<file path="config.mk">
export PLATFORM = asap7
export DESIGN_NAME = comb_filter_ctrl
export DESIGN_NICKNAME = d
export VERILOG_FILES = /design/src/rtl/comb_filter_ctrl.sv
export SDC_FILE = /design/constraint.sdc
export NUM_CORES = 1
export LEC_CHECK = 0
export ABC_AREA = 1
export ABC_CLOCK_PERIOD_IN_PS = 430
export BUFFER_PORTS_ARGS = -buffer_cell BUFx2_ASAP7_75t_R
export CAP_MARGIN = 10
export CORE_ASPECT_RATIO = 0.9
export CORE_UTILIZATION = 35
export CORNER = TC
export CTS_CLUSTER_DIAMETER = 20
export DETAILED_ROUTE_END_ITERATION = 8
export GPL_TIMING_DRIVEN = 0
export MAX_ROUTING_LAYER = M5
export PLACE_DENSITY = 0.56
export SETUP_SLACK_MARGIN = 5.0
export SYNTH_ARGS = -nofsm -noshare
export SYNTH_HDL_FRONTEND = slang
export SYNTH_SLANG_ARGS = --single-unit
</file>
<file path="constraint.sdc">
# times in ps, capacitances in fF
create_clock -name i_clock -period 430 [get_ports i_clock]
set_input_delay 43 -clock i_clock [delete_from_list [all_inputs] [get_ports i_clock]]
set_output_delay 43 -clock i_clock [all_outputs]
set_load 3 [all_outputs]
</file>
<file path="src/rtl/comb_filter_ctrl.sv">
// Comb-filter sequencer: settings decode, flush-then-prime on enable/reconfig; optional status port via COMB_CTRL_STATUS_EN.
// Latency: settings write visible one clock later; strobe_out and PRIME/RUN comb_ce lag strobe_in by one clock.
// Backpressure: none; every settings write and input strobe is accepted.
module comb_filter_ctrl #(
    parameter logic [6:0] SR_ADDR    = 7'd0,
    parameter int         DELAY_LOG2 = 3,
    parameter int         SETTLE_W   = 16
) (
    input  logic        i_clock,
    input  logic        i_reset,
    input  logic        i_serial_strobe,
    input  logic [6:0]  i_serial_addr,
    input  logic [31:0] i_serial_data,
    input  logic        i_strobe_in,
    output logic        o_comb_clear,
    output logic        o_comb_ce,
    output logic        o_out_sel,
    output logic        o_strobe_out,
    output logic        o_ready
`ifdef COMB_CTRL_STATUS_EN
    ,
    output logic [31:0] o_status
`endif
);

    typedef enum logic [1:0] {
        S_OFF   = 2'd0,
        S_FLUSH = 2'd1,
        S_PRIME = 2'd2,
        S_RUN   = 2'd3
    } state_t;

    localparam logic [6:0]            SETTLE_ADDR = SR_ADDR + 7'd1;
    localparam logic [DELAY_LOG2-1:0] FLUSH_LAST  = '1;
    localparam logic [DELAY_LOG2-1:0] FLUSH_ONE   = {{(DELAY_LOG2-1){1'b0}}, 1'b1};

    state_t                r_state;
    state_t                w_state_next;
    logic                  r_enable;
    logic                  r_bypass;
    logic [SETTLE_W-1:0]   r_settle;
    logic [SETTLE_W-1:0]   r_settle_cnt;
    logic [DELAY_LOG2-1:0] r_flush_cnt;
    logic                  r_strobe_d;

    logic                  w_ctrl_wr;
    logic                  w_settle_wr;
    logic                  w_enable_wr;
    logic                  w_disable_wr;
    logic                  w_force_flush;
    logic [SETTLE_W:0]     w_settle_inc;
    logic                  w_prime_done;
    logic                  w_unused;

    assign w_ctrl_wr     = i_serial_strobe && (i_serial_addr == SR_ADDR);
    assign w_settle_wr   = i_serial_strobe && (i_serial_addr == SETTLE_ADDR);
    assign w_enable_wr   = w_ctrl_wr &&  i_serial_data[0];
    assign w_disable_wr  = w_ctrl_wr && !i_serial_data[0];
    // A settle write reconfigures the filter, so it restarts history just like an explicit flush.
    assign w_force_flush = (w_enable_wr && i_serial_data[2]) || (w_settle_wr && r_enable);
    assign w_settle_inc  = {1'b0, r_settle_cnt} + {{SETTLE_W{1'b0}}, 1'b1};
    assign w_prime_done  = i_strobe_in && (w_settle_inc == {1'b0, r_settle});
    assign w_unused      = &{1'b0, i_serial_data[31:SETTLE_W]};

    always_ff @(posedge i_clock or posedge i_reset) begin
        if (i_reset) begin
            r_state <= S_OFF;
        end else begin
            r_state <= w_state_next;
        end
    end

    // Disable beats every other event, then a forced flush beats normal progress.
    always_comb begin
        w_state_next = r_state;
        if (r_state == S_OFF) begin
            if (w_enable_wr) w_state_next = S_FLUSH;
        end else if (w_disable_wr) begin
            w_state_next = S_OFF;
        end else if (w_force_flush) begin
            w_state_next = S_FLUSH;
        end else begin
            case (r_state)
                S_FLUSH: if (r_flush_cnt == FLUSH_LAST)
                             w_state_next = (r_settle == '0) ? S_RUN : S_PRIME;
                S_PRIME: if (w_prime_done) w_state_next = S_RUN;
                default: w_state_next = r_state;
            endcase
        end
    end

    always_comb begin
        o_comb_clear = 1'b0;
        o_comb_ce    = 1'b0;
        o_out_sel    = 1'b0;
        o_ready      = 1'b0;
        case (r_state)
            S_OFF:   o_comb_clear = 1'b1;
            S_FLUSH: begin
                o_comb_clear = 1'b1;
                o_comb_ce    = 1'b1;
            end
            S_PRIME: o_comb_ce = r_strobe_d;
            S_RUN: begin
                o_comb_ce = r_strobe_d;
                o_out_sel = ~r_bypass;
                o_ready   = 1'b1;
            end
            default: o_comb_clear = 1'b1;
        endcase
    end

    assign o_strobe_out = r_strobe_d;

    always_ff @(posedge i_clock or posedge i_reset) begin
        if (i_reset) begin
            r_enable     <= 1'b0;
            r_bypass     <= 1'b0;
            r_settle     <= '0;
            r_settle_cnt <= '0;
            r_flush_cnt  <= '0;
            r_strobe_d   <= 1'b0;
        end else begin
            r_strobe_d <= i_strobe_in;
            if (w_ctrl_wr) begin
                r_enable <= i_serial_data[0];
                r_bypass <= i_serial_data[1];
            end
            if (w_settle_wr) r_settle <= i_serial_data[SETTLE_W-1:0];
            // Counter restarts on entry to FLUSH and on a re-forced flush while already flushing.
            if (r_state == S_FLUSH && w_state_next == S_FLUSH && !w_force_flush)
                r_flush_cnt <= r_flush_cnt + FLUSH_ONE;
            else
                r_flush_cnt <= '0;
            if (w_state_next == S_FLUSH || w_state_next == S_OFF)
                r_settle_cnt <= '0;
            else if (r_state == S_PRIME && i_strobe_in)
                r_settle_cnt <= w_settle_inc[SETTLE_W-1:0];
        end
    end

`ifdef COMB_CTRL_STATUS_EN
    logic [7:0] r_flush_done;

    always_ff @(posedge i_clock or posedge i_reset) begin
        if (i_reset) begin
            r_flush_done <= '0;
        end else if (r_state == S_FLUSH && (w_state_next == S_PRIME || w_state_next == S_RUN)
                     && r_flush_done != 8'hFF) begin
            r_flush_done <= r_flush_done + 8'd1;
        end
    end

    assign o_status = {16'(r_settle_cnt), r_flush_done, 5'b0, r_bypass, r_state};
`endif

endmodule

</file>
==> results of run 1 <==
[cell usage in the layout (no fill, tap or decap), drive strengths merged]
master and count:
OAI21 11, TIEHI 40, AO21 36, AND3 25, XNOR2 2, AND4 9, BUF 51, OR4 2
OA21 3, INV 61, NAND2 26, NAND3 8, AOI21 9, DFFASRHQN 40, NOR2 44, AND2 10
OR3 1, XOR2 15, OA211 3, NOR3 4
[registers in the layout, summed over array words and instances (netlist names)]
| register | count |
|---|---|
| o_strobe_out | 1 |
| r_bypass | 1 |
| r_enable | 1 |
| r_flush_cnt | 3 |
| r_settle | 16 |
| r_settle_cnt | 16 |
| r_state | 2 |
[logic make-up (layout without fill, tap and decap cells)]
kind of cell | Yosys count | after routing
compound gates | 62 | 62
flops | 40 | 40
buf+inv | 68 | 112
other cells | 1 | 40
xor+xnor | 17 | 17
simple gates | 129 | 129
[through the flow]
| step | std cells | hold WS (ps) | setup WS (ps) |
|---|---|---|---|
| after detailed placement | 462 | 50.4 | 51.4 |
| after CTS | 472 | 1.91 | 53.8 |
| final | 474 | 2.58 | 54.4 |
| after floorplan | 356 | 32.6 | 79.1 |
| after global placement | 461 | 50.4 | 52.7 |
| after global routing | 474 | 0.205 | 39.2 |
[path summary, 6_finish.rpt]
kind | endpoint | slack, ps
setup / recovery | r_flush_cnt[1] | 54
min in group asynchronous | r_settle_cnt[13] | 16
max in group asynchronous | r_settle[2] | 346
hold reg to reg | r_enable | 70
setup reg to reg | r_flush_cnt[1] | 54
hold / removal | r_settle[3] | 3
[layout make-up]
type,instances,area [µm²]
buffer,8,0.685
clock buffer,7,0.860
clock inverter,1,0.0729
fill,632,64.4
inverter,60,2.65
multi-input combinational,208,21.6
sequential,40,15.2
tap,74,2.16
tie,40,1.75
timing repair buffer,36,2.87
[metal layers]
| metal | GRT usage | vias to the layer above | routed length, µm |
|---|---|---|---|
| M1 | - | 1126 | - |
| M2 | 0.150 | 1575 | 363 |
| M3 | 0.122 | 87 | 374 |
| M4 | 0.0169 | 13 | 37 |
| M5 | 0.0135 | 0 | 15 |
| M6 | - | 0 | 0 |
| M7 | - | - | 0 |
[worst register-to-register path: stages, from the launching register on]
cell and delay (ps):
DFFASRHQNx1_ASAP7_75t_R 82, NOR2x2_ASAP7_75t_R 33, NAND2x2_ASAP7_75t_R 34, NOR2x2_ASAP7_75t_R 39, NAND2x2_ASAP7_75t_R 29, XOR2x2_ASAP7_75t_R 35
XOR2x2_ASAP7_75t_R 36, NAND3x1_ASAP7_75t_R 12, OAI21x1_ASAP7_75t_R 16, AOI21x1_ASAP7_75t_R 24, NOR3x1_ASAP7_75t_R 17
[report_power, final]
part	internal [µW]	switching, µW	total, µW
sequential	73.5	4.15	77.6
combinational	15.3	17.0	32.4
clock	37.5	37.4	74.9
[timing repair]
item                      4_1_cts  5_1_grt
hold endpoints to repair        2        2
setup buffers                   0        0
hold buffers                    2        2
==> metrics.cfg, run 1 <==
[status]
outcome = completed

[min_path]
timing.hold.worst_path_depth = 2
worst_hold_path_type = input pin to flop
hold_path.startpoint = i_serial_data[3]

[drt]
dr.pass1.iters = 2
final_antenna_net_count = 0
post_detailed_routing_wire_length_um = 791
drcViolationCount = 0
routed_via_density = 5.91
drt_first_iter_violations = 52
route.vias.total = 2801
drt-wirelength-per-cell_um = 1.67

[timing]
post-route-period-util = 0.874
final_worst_clock_skew_ps = 3.97
final-setup-viol-count = 0
maxSlewHeadroom = 0.740
final-max-slew-violation-count = 0
total_count_of_hold_check_failures_in_the_final_report = 0
max_slew.worst_pin.slew_ps = 83.1
max_freq_mhz = 2660
fin_setup_tns_ps = 0
grt_setup_unrepaired = no
finalWorstPathRequiredPeriod_ps = 376

[synth]
yosys.area.top_type_share = 0.378
post_synth_xor_area_fraction = 0.0687
synth.top_cells.by_count = INVx1_ASAP7_75t_R, DFFASRHQNx1_ASAP7_75t_R, NOR2x1_ASAP7_75t_R
netlist_instances = 317
share_of_the_synthesized_area_in_compound_gates_ao_oa_aoi_oai = 0.153
main_combinational_cell_family_by_area_after_synthesis = simple AND/OR/NAND/NOR gates
avgSynthCellArea_um2 = 0.127
dominant_cell_by_count_in_the_synthesized_netlist = INVx1_ASAP7_75t_R
yosysTopAreaCell = DFFASRHQNx1_ASAP7_75t_R
netlist-cell-type-count = 28
synth_sequential_area_ratio = 0.378
synth_fa_ha_area_frac = 0
ys_ff_latch = 40
postSynth.topFlopCell = DFFASRHQNx1_ASAP7_75t_R
synth.cell_area_um2 = 40.1
synth_warn = 1
synthTopCellsByArea = DFFASRHQNx1_ASAP7_75t_R, NOR2x1_ASAP7_75t_R, AO21x1_ASAP7_75t_R
asyncSetResetFlopFracSynth = 1.00
yosys.area_share.simple = 0.316

[die]
num_rows = 37
vertical_die_dimension_um = 12.2
die_area_um2 = 162
initial_utilization = 0.358
core_area_um2 = 112
floorplan.io_pins = 48
die_span_in_x_um = 13.3

[cells_and_area]
final_layout_size_suffix_gt1_frac = 0.233
area.growth.synth_to_final_pct = 19.2
n_antenna_cell = 0
stdcell_area_um2 = 47.8
design.final.nets = 442
layout.core_utilization = 0.426

[placement]
detailedPlacementHpwl_um = 629
gp_congestion = 0.579
io_buffer_count = 31
place_area_um2 = 46.6

[worst_setup_path]
timing.critical_path.from = r_settle_cnt[0]
critical_path_peak_fanout = 9
worstPathBufferInverterCount = 0
crit_path_max_incr_delay_ps = 82
cp.required_ps = 469
nature_of_the_critical_path_endpoint = flop
reg2reg_from = r_settle_cnt[0]
crit_type = flop to flop
critPathArrivalTime_ps = 414
worstRegToRegCells = 10
crit_path_max_delay_family = simple AND/OR/NAND/NOR gates
crit_path_cell_trace = NOR2x2, NAND2x2, NOR2x2, NAND2x2, XOR2x2, XOR2x2, NAND3x1, OAI21x1, AOI21x1, NOR3x1
critPathSlowestCell = DFFASRHQNx1_ASAP7_75t_R
critPathLaunchType = flop
cp_num_cells = 10

[clock_network]
cts.path.max_buffers = 2
root_buffer = BUFx4_ASAP7_75t_R
cts.htree.levels = 2
clock-sinks = 40
cts_resized = 0
cts-buffers-inserted = 5
tritoncts = built
cts.clk_slew.worst_paths_ps = 24
clk_latency_ps = 57

[global_routing]
pin_count_of_the_biggest_net_entering_global_routing = 25
wire_length_of_the_first_global_routing_pass_um = 1270
globalRouteTotalUtil = 0.0806
first_global_vias = 2691
grt.overflow.total = 0

[pwr]
power.static_leakage_uw = 0.0361
totalPowerFinal_uw = 185
max-vdd-ir-drop_uv = 1450
p_per_area_mw_per_mm2 = 3870

[run]
maxCapViolCount = 0

(Power assumes the default switching activity.)
==> run 2: changes to the inputs <==
CELL_PAD_IN_SITES_DETAIL_PLACEMENT = 1   (was unset)
CELL_PAD_IN_SITES_GLOBAL_PLACEMENT = 1   (was unset)
PLACE_DENSITY = 0.68   (was 0.56)
==> run 2 against run 1 <==
Wire length rose by 10%. Register-to-register slack worse by 10 ps. First-iteration DRC count shrank 1.9%. Critical endpoint is now r_flush_cnt[0].
==> metrics.cfg, run 2 (synthesized netlist as in run 1, its figures left out) <==
[status]
outcome = completed

[die]
vertical_die_dimension_um = 12.2  ; unchanged
floorplan.io_pins = 48  ; unchanged
num_rows = 37  ; unchanged
core_area_um2 = 112  ; unchanged
die_area_um2 = 162  ; unchanged
initial_utilization = 0.358  ; unchanged
die_span_in_x_um = 13.3  ; unchanged

[placement]
gp_congestion = 0.576  ; -0.60%
detailedPlacementHpwl_um = 693  ; +10%
dp_slack_ps = 44.7  ; -6.77 ps
place_area_um2 = 46.6  ; unchanged
io_buffer_count = 31  ; unchanged

[drt]
route.vias.total = 2863  ; +2.2%
drcViolationCount = 0  ; unchanged
drt-wirelength-per-cell_um = 1.85  ; +11%
post_detailed_routing_wire_length_um = 873  ; +10%
final_antenna_net_count = 0  ; unchanged
routed_via_density = 6.07  ; +2.6%
drt_first_iter_violations = 51  ; -1.9%
dr.pass1.iters = 2  ; unchanged

[cells_and_area]
final_common_cell = INVx1_ASAP7_75t_R
num-fill-cells = 755  ; +19%
mostFrequentLayoutCells = INVx1_ASAP7_75t_R, NOR2x1_ASAP7_75t_R, DFFASRHQNx1_ASAP7_75t_R, TIEHIx1_ASAP7_75t_R, BUFx2_ASAP7_75t_R
n_antenna_cell = 0  ; unchanged
reg.largest.list = r_settle (16), r_settle_cnt (16), r_flush_cnt (3)
design.final.nets = 440  ; -0.45%
area.growth.synth_to_final_pct = 18.6
final_layout_size_suffix_gt1_frac = 0.229  ; -0.00386
stdcell_area_um2 = 47.6  ; -0.43%

[clock_network]
tritoncts = built
cts-buffers-inserted = 5  ; unchanged
clk_latency_ps = 58  ; about the same
cts.clk_slew.worst_paths_ps = 27  ; +3 ps
clock-sinks = 40  ; unchanged
root_buffer = BUFx4_ASAP7_75t_R
cts.htree.levels = 2  ; unchanged
cts.path.max_buffers = 2  ; unchanged

[global_routing]
wire_length_of_the_first_global_routing_pass_um = 1420  ; +12%
grt.overflow.total = 0  ; unchanged
first_global_vias = 2860  ; +6.3%
pin_count_of_the_biggest_net_entering_global_routing = 25  ; unchanged
globalRouteTotalUtil = 0.0895  ; +0.00889

[worst_setup_path]
critical_path_peak_fanout = 9  ; unchanged
critPathArrivalTime_ps = 425  ; +11 ps
crit_type = flop to flop
nature_of_the_critical_path_endpoint = flop
cp.required_ps = 470  ; about the same
critPathLaunchType = flop

[timing]
final-max-slew-violation-count = 0  ; unchanged
final_worst_clock_skew_ps = 4.14  ; +0.176 ps
total_count_of_hold_check_failures_in_the_final_report = 0  ; unchanged
grt_setup_unrepaired = no
maxSlewHeadroom = 0.725  ; -0.0152
post-route-period-util = 0.897  ; +0.0232
final-setup-viol-count = 0  ; unchanged
fin_hold_ws_ps = 1.79  ; -0.794 ps
fin_setup_tns_ps = 0  ; unchanged
max_slew.worst_pin.slew_ps = 88.0  ; +4.88 ps
finalWorstPathRequiredPeriod_ps = 386  ; +9.96 ps
layout_setup_ws_ps = 44.4  ; -9.96 ps
max_freq_mhz = 2590  ; -2.6%

[pwr]
power.static_leakage_uw = 0.0359  ; -0.57%
max-vdd-ir-drop_uv = 2290  ; +58%
p_per_area_mw_per_mm2 = 3850  ; -0.43%
totalPowerFinal_uw = 183  ; -0.86%

[run]
maxCapViolCount = 0  ; unchanged

[min_path]
worst_hold_path_type = input pin to flop

-- run 2: cell types whose count changed in the layout (fill, tap and decap cells not counted) --
cell,change
BUFx10_ASAP7_75t_R,+1
INVx4_ASAP7_75t_R,+1
BUFx8_ASAP7_75t_R,-2
BUFx2_ASAP7_75t_R,-2
-- run 2: area by class of cell --
cell class              instances  area, µm²  share of cell area
plain buffers                   8      0.685              0.0144
clock buffers                   6      0.714              0.0150
clock inverters                 2      0.160             0.00337
inverters                      60       2.65              0.0557
multi-input cells             208       21.6               0.454
flip-flops and latches         40       15.2               0.319
well taps                      74       2.16              0.0453
tie cells                      40       1.75              0.0368
repair buffers                 34       2.73              0.0573
-- run 2: timing repair --
action,CTS,global route
hold buffers,1,1
hold endpoints to repair,1,1
resized for setup,0,0
setup buffers,0,0
-- run 2: worst max-delay path, cell delays in order, from the launching register on --
cell                     delay (ps)
DFFASRHQNx1_ASAP7_75t_R          86
NOR2x2_ASAP7_75t_R               33
NAND2x2_ASAP7_75t_R              34
NOR2x2_ASAP7_75t_R               39
NAND3x1_ASAP7_75t_R              43
NAND2x1_ASAP7_75t_R              16
NOR2x1_ASAP7_75t_R               14
NAND2x1_ASAP7_75t_R              12
NOR2x1_ASAP7_75t_R               15
NAND3x1_ASAP7_75t_R              12
OAI21x1_ASAP7_75t_R              15
AOI21x1_ASAP7_75t_R              24
NOR3x1_ASAP7_75t_R               16
-- run 2: final timing paths --
path,slack (ps),end,cells past startpoint,startpoint
worst max-delay path,44,r_flush_cnt[0],12,r_settle_cnt[0]
worst min-delay path,2,o_strobe_out,2,i_strobe_in
worst max register to register,44,r_flush_cnt[0],12,r_settle_cnt[0]
worst min register to register,70,r_enable,2,r_enable
max in group asynchronous,342,r_settle[1],4,i_reset
min in group asynchronous,16,r_settle[10],3,i_reset
-- run 2: where the power goes --
part	switching, µW	internal [µW]	total [µW]
clock	40.7	32.9	73.7
sequential	4.18	73.4	77.6
combinational	16.9	15.1	32.1
total	61.9	121	183
-- run 2: stage by stage --
| stage | cells | utilization |
|---|---|---|
| floorplan | 356 | - |
| global placement | 461 | 0.412 |
| global route | 472 | 0.424 |
| detailed placement | 462 | 0.415 |
| CTS | 471 | 0.424 |
| finish | 472 | 0.424 |
-- run 2: routing by layer --
metal	routed length [µm]	global-route usage	vias to the layer above
M1	-	-	1122
M2	389	0.167	1631
M3	423	0.137	81
M4	35	0.0132	29
M5	25	0.0178	0
M6	0	-	0
M7	0	-	-
==> run 3: changes to the inputs <==
CORE_ASPECT_RATIO = unset   (was 0.9)
PLACE_DENSITY = 0.71   (was 0.68)
==> run 3 against run 2 <==
Setup slack improved by 6.2 ps. Sequential share of layout area fell by 0.28 points. Total power rose by 4.1%. Non-clock buffer count rose by 3. Register-to-register slack improved by 6 ps. First-iteration DRC count fell by 33%. Flip-flop and latch count did not move. Clock skew rose by 0.12 ps. Clock power rose by 10%. Highest routed layer unchanged.
==> metrics.cfg, run 3 (synthesized netlist as in run 1, its figures left out) <==
[placement]
detailedPlacementHpwl_um = 667  ; -3.8%
io_buffer_count = 31  ; unchanged
dp_slack_ps = 44.6  ; -0.0645 ps
gp_congestion = 0.614  ; +6.7%

[worst_setup_path]
critPathArrivalTime_ps = 420  ; -6 ps
nature_of_the_critical_path_endpoint = flop
critical_path_peak_fanout = 9  ; unchanged
reg2reg_to = r_flush_cnt[2]
crit_type = flop to flop
critPathLaunchType = flop
worstRegToRegCells = 10  ; -2
cp.required_ps = 470  ; about the same
reg2reg_setup_slack_ps = 51  ; +6 ps
reg2reg_from = r_settle_cnt[0]
timing.critical_path.from = r_settle_cnt[0]
endpoint = r_flush_cnt[2]

[timing]
total_count_of_hold_check_failures_in_the_final_report = 0  ; unchanged
max_freq_mhz = 2640  ; +1.6%
final-setup-viol-count = 0  ; unchanged
fin_hold_ws_ps = 3.17  ; +1.38 ps
fin_setup_tns_ps = 0  ; unchanged
maxSlewHeadroom = 0.717  ; -0.00798
final-max-slew-violation-count = 0  ; unchanged
finalWorstPathRequiredPeriod_ps = 379  ; -6.19 ps
max_slew.worst_pin.slew_ps = 90.5  ; +2.55 ps
final_worst_clock_skew_ps = 4.26  ; +0.117 ps
grt_setup_unrepaired = no
post-route-period-util = 0.882  ; -0.0144
layout_setup_ws_ps = 50.6  ; +6.19 ps

[pwr]
power.static_leakage_uw = 0.0363  ; +1.0%
totalPowerFinal_uw = 191  ; +4.1%
p_per_area_mw_per_mm2 = 3970  ; +3.2%
max-vdd-ir-drop_uv = 1510  ; -34%

[cells_and_area]
reg.largest.list = r_settle (16), r_settle_cnt (16), r_flush_cnt (3)
final_common_cell = INVx1_ASAP7_75t_R
layout.core_utilization = 0.429  ; +0.00449
mostFrequentLayoutCells = INVx1_ASAP7_75t_R, BUFx2_ASAP7_75t_R, NOR2x1_ASAP7_75t_R, DFFASRHQNx1_ASAP7_75t_R, TIEHIx1_ASAP7_75t_R
design.final.nets = 443  ; +0.68%
num-fill-cells = 762  ; +0.93%
final_layout_size_suffix_gt1_frac = 0.234  ; +0.00577
n_antenna_cell = 0  ; unchanged
multi_input_comb_area_um2 = 21.6  ; unchanged
area.growth.synth_to_final_pct = 19.7
register_area_um2 = 15.2  ; unchanged

[min_path]
worst_hold_path_type = input pin to flop

[global_routing]
globalRouteTotalUtil = 0.0860  ; -0.00353
grt.overflow.total = 0  ; unchanged
wire_length_of_the_first_global_routing_pass_um = 1370  ; -3.2%
first_global_vias = 2866  ; +0.21%
pin_count_of_the_biggest_net_entering_global_routing = 23  ; -8.0%

[die]
core_area_um2 = 112  ; -0.17%
floorplan.io_pins = 48  ; unchanged
die_span_in_x_um = 12.7  ; -4.4%
vertical_die_dimension_um = 12.7  ; +4.5%
initial_utilization = 0.358  ; +0.000607
die_area_um2 = 161  ; about the same
num_rows = 39  ; +5.4%

[run]
maxCapViolCount = 0  ; unchanged

[drt]
dr.max_layer_used = M5
routed_via_density = 5.80  ; -4.4%
drt-wirelength-per-cell_um = 1.71  ; -7.3%
drcViolationCount = 0  ; unchanged
post_detailed_routing_wire_length_um = 821  ; -6.0%
drt_first_iter_violations = 34  ; -33%
m4_wirelength_um = 32  ; -8.6%
dr.pass1.iters = 3  ; +1
route.m3.wl_um = 426  ; +0.71%
route.vias.total = 2778  ; -3.0%
route.layer.m2.wl_um = 343  ; -12%
final_antenna_net_count = 0  ; unchanged

[clock_network]
cts.clk_slew.worst_paths_ps = 26  ; about the same
clk_latency_ps = 58  ; about the same
cts.htree.levels = 2  ; unchanged
cts-buffers-inserted = 5  ; unchanged
tritoncts = built
clock-sinks = 40  ; unchanged
root_buffer = BUFx4_ASAP7_75t_R
cts.path.max_buffers = 2  ; unchanged

[status]
outcome = completed

run 3: cell count changes in the layout (fill, tap and decap cells not counted), sizes merged:
| cell | change |
|---|---|
| BUF | +4 |
| INV | -1 |
run 3: cell type report:
class	instances	area share
buffer	8	0.0143
clock buffer	7	0.0191
clock inverter	1	0.00213
inverter	60	0.0553
multi-input combinational	208	0.450
sequential	40	0.316
tap	78	0.0474
tie	40	0.0364
timing repair buffer	37	0.0601
run 3: metrics by stage:
stage / instances / instance area [µm²]
floorplan: 356 / 41.8
global placement: 465 / 46.4
detailed placement: 466 / 46.6
CTS: 479 / 48.0
global route: 479 / 48.0
finish: 479 / 48.0
run 3: how the worst min path moves through the flow:
stage                      from  cells after the start  slack (ps)      endpoint
6_report       i_serial_data[1]                      2           3      r_bypass
5_1_grt        i_serial_data[1]                      2         0.6      r_bypass
4_1_cts        i_serial_data[1]                      2           2      r_bypass
3_5_place_dp        i_strobe_in                      1          50  o_strobe_out
3_3_place_gp        i_strobe_in                      1          50  o_strobe_out
2_1_floorplan       i_strobe_in                      0          33  o_strobe_out
run 3: where the power goes:
part | switching, µW | internal (µW) | total [µW]
Combinational | 16.9 | 15.3 | 32.2
Clock | 39.2 | 42.0 | 81.2
Sequential | 4.07 | 73.4 | 77.5
run 3: critical path: stages, from the launching register on:
cell                     delay, ps
DFFASRHQNx1_ASAP7_75t_R         85
NOR2x2_ASAP7_75t_R              33
NAND2x2_ASAP7_75t_R             34
NOR2x2_ASAP7_75t_R              38
NAND2x2_ASAP7_75t_R             29
XOR2x2_ASAP7_75t_R              35
XOR2x2_ASAP7_75t_R              35
NAND3x1_ASAP7_75t_R             12
OAI21x1_ASAP7_75t_R             16
AOI21x1_ASAP7_75t_R             24
NOR3x1_ASAP7_75t_R              17
run 3: per-layer routing:
metal,vias to the layer above,GRT usage
M4,19,0.0168
M2,1557,0.145
M7,-,-
M5,0,0.0156
M1,1130,-
M3,72,0.142
M6,0,-
run 3: repair_timing:
item	CTS	global route
hold endpoints to repair	8	0
hold buffers	5	0
resized for setup	0	0
setup buffers	0	0
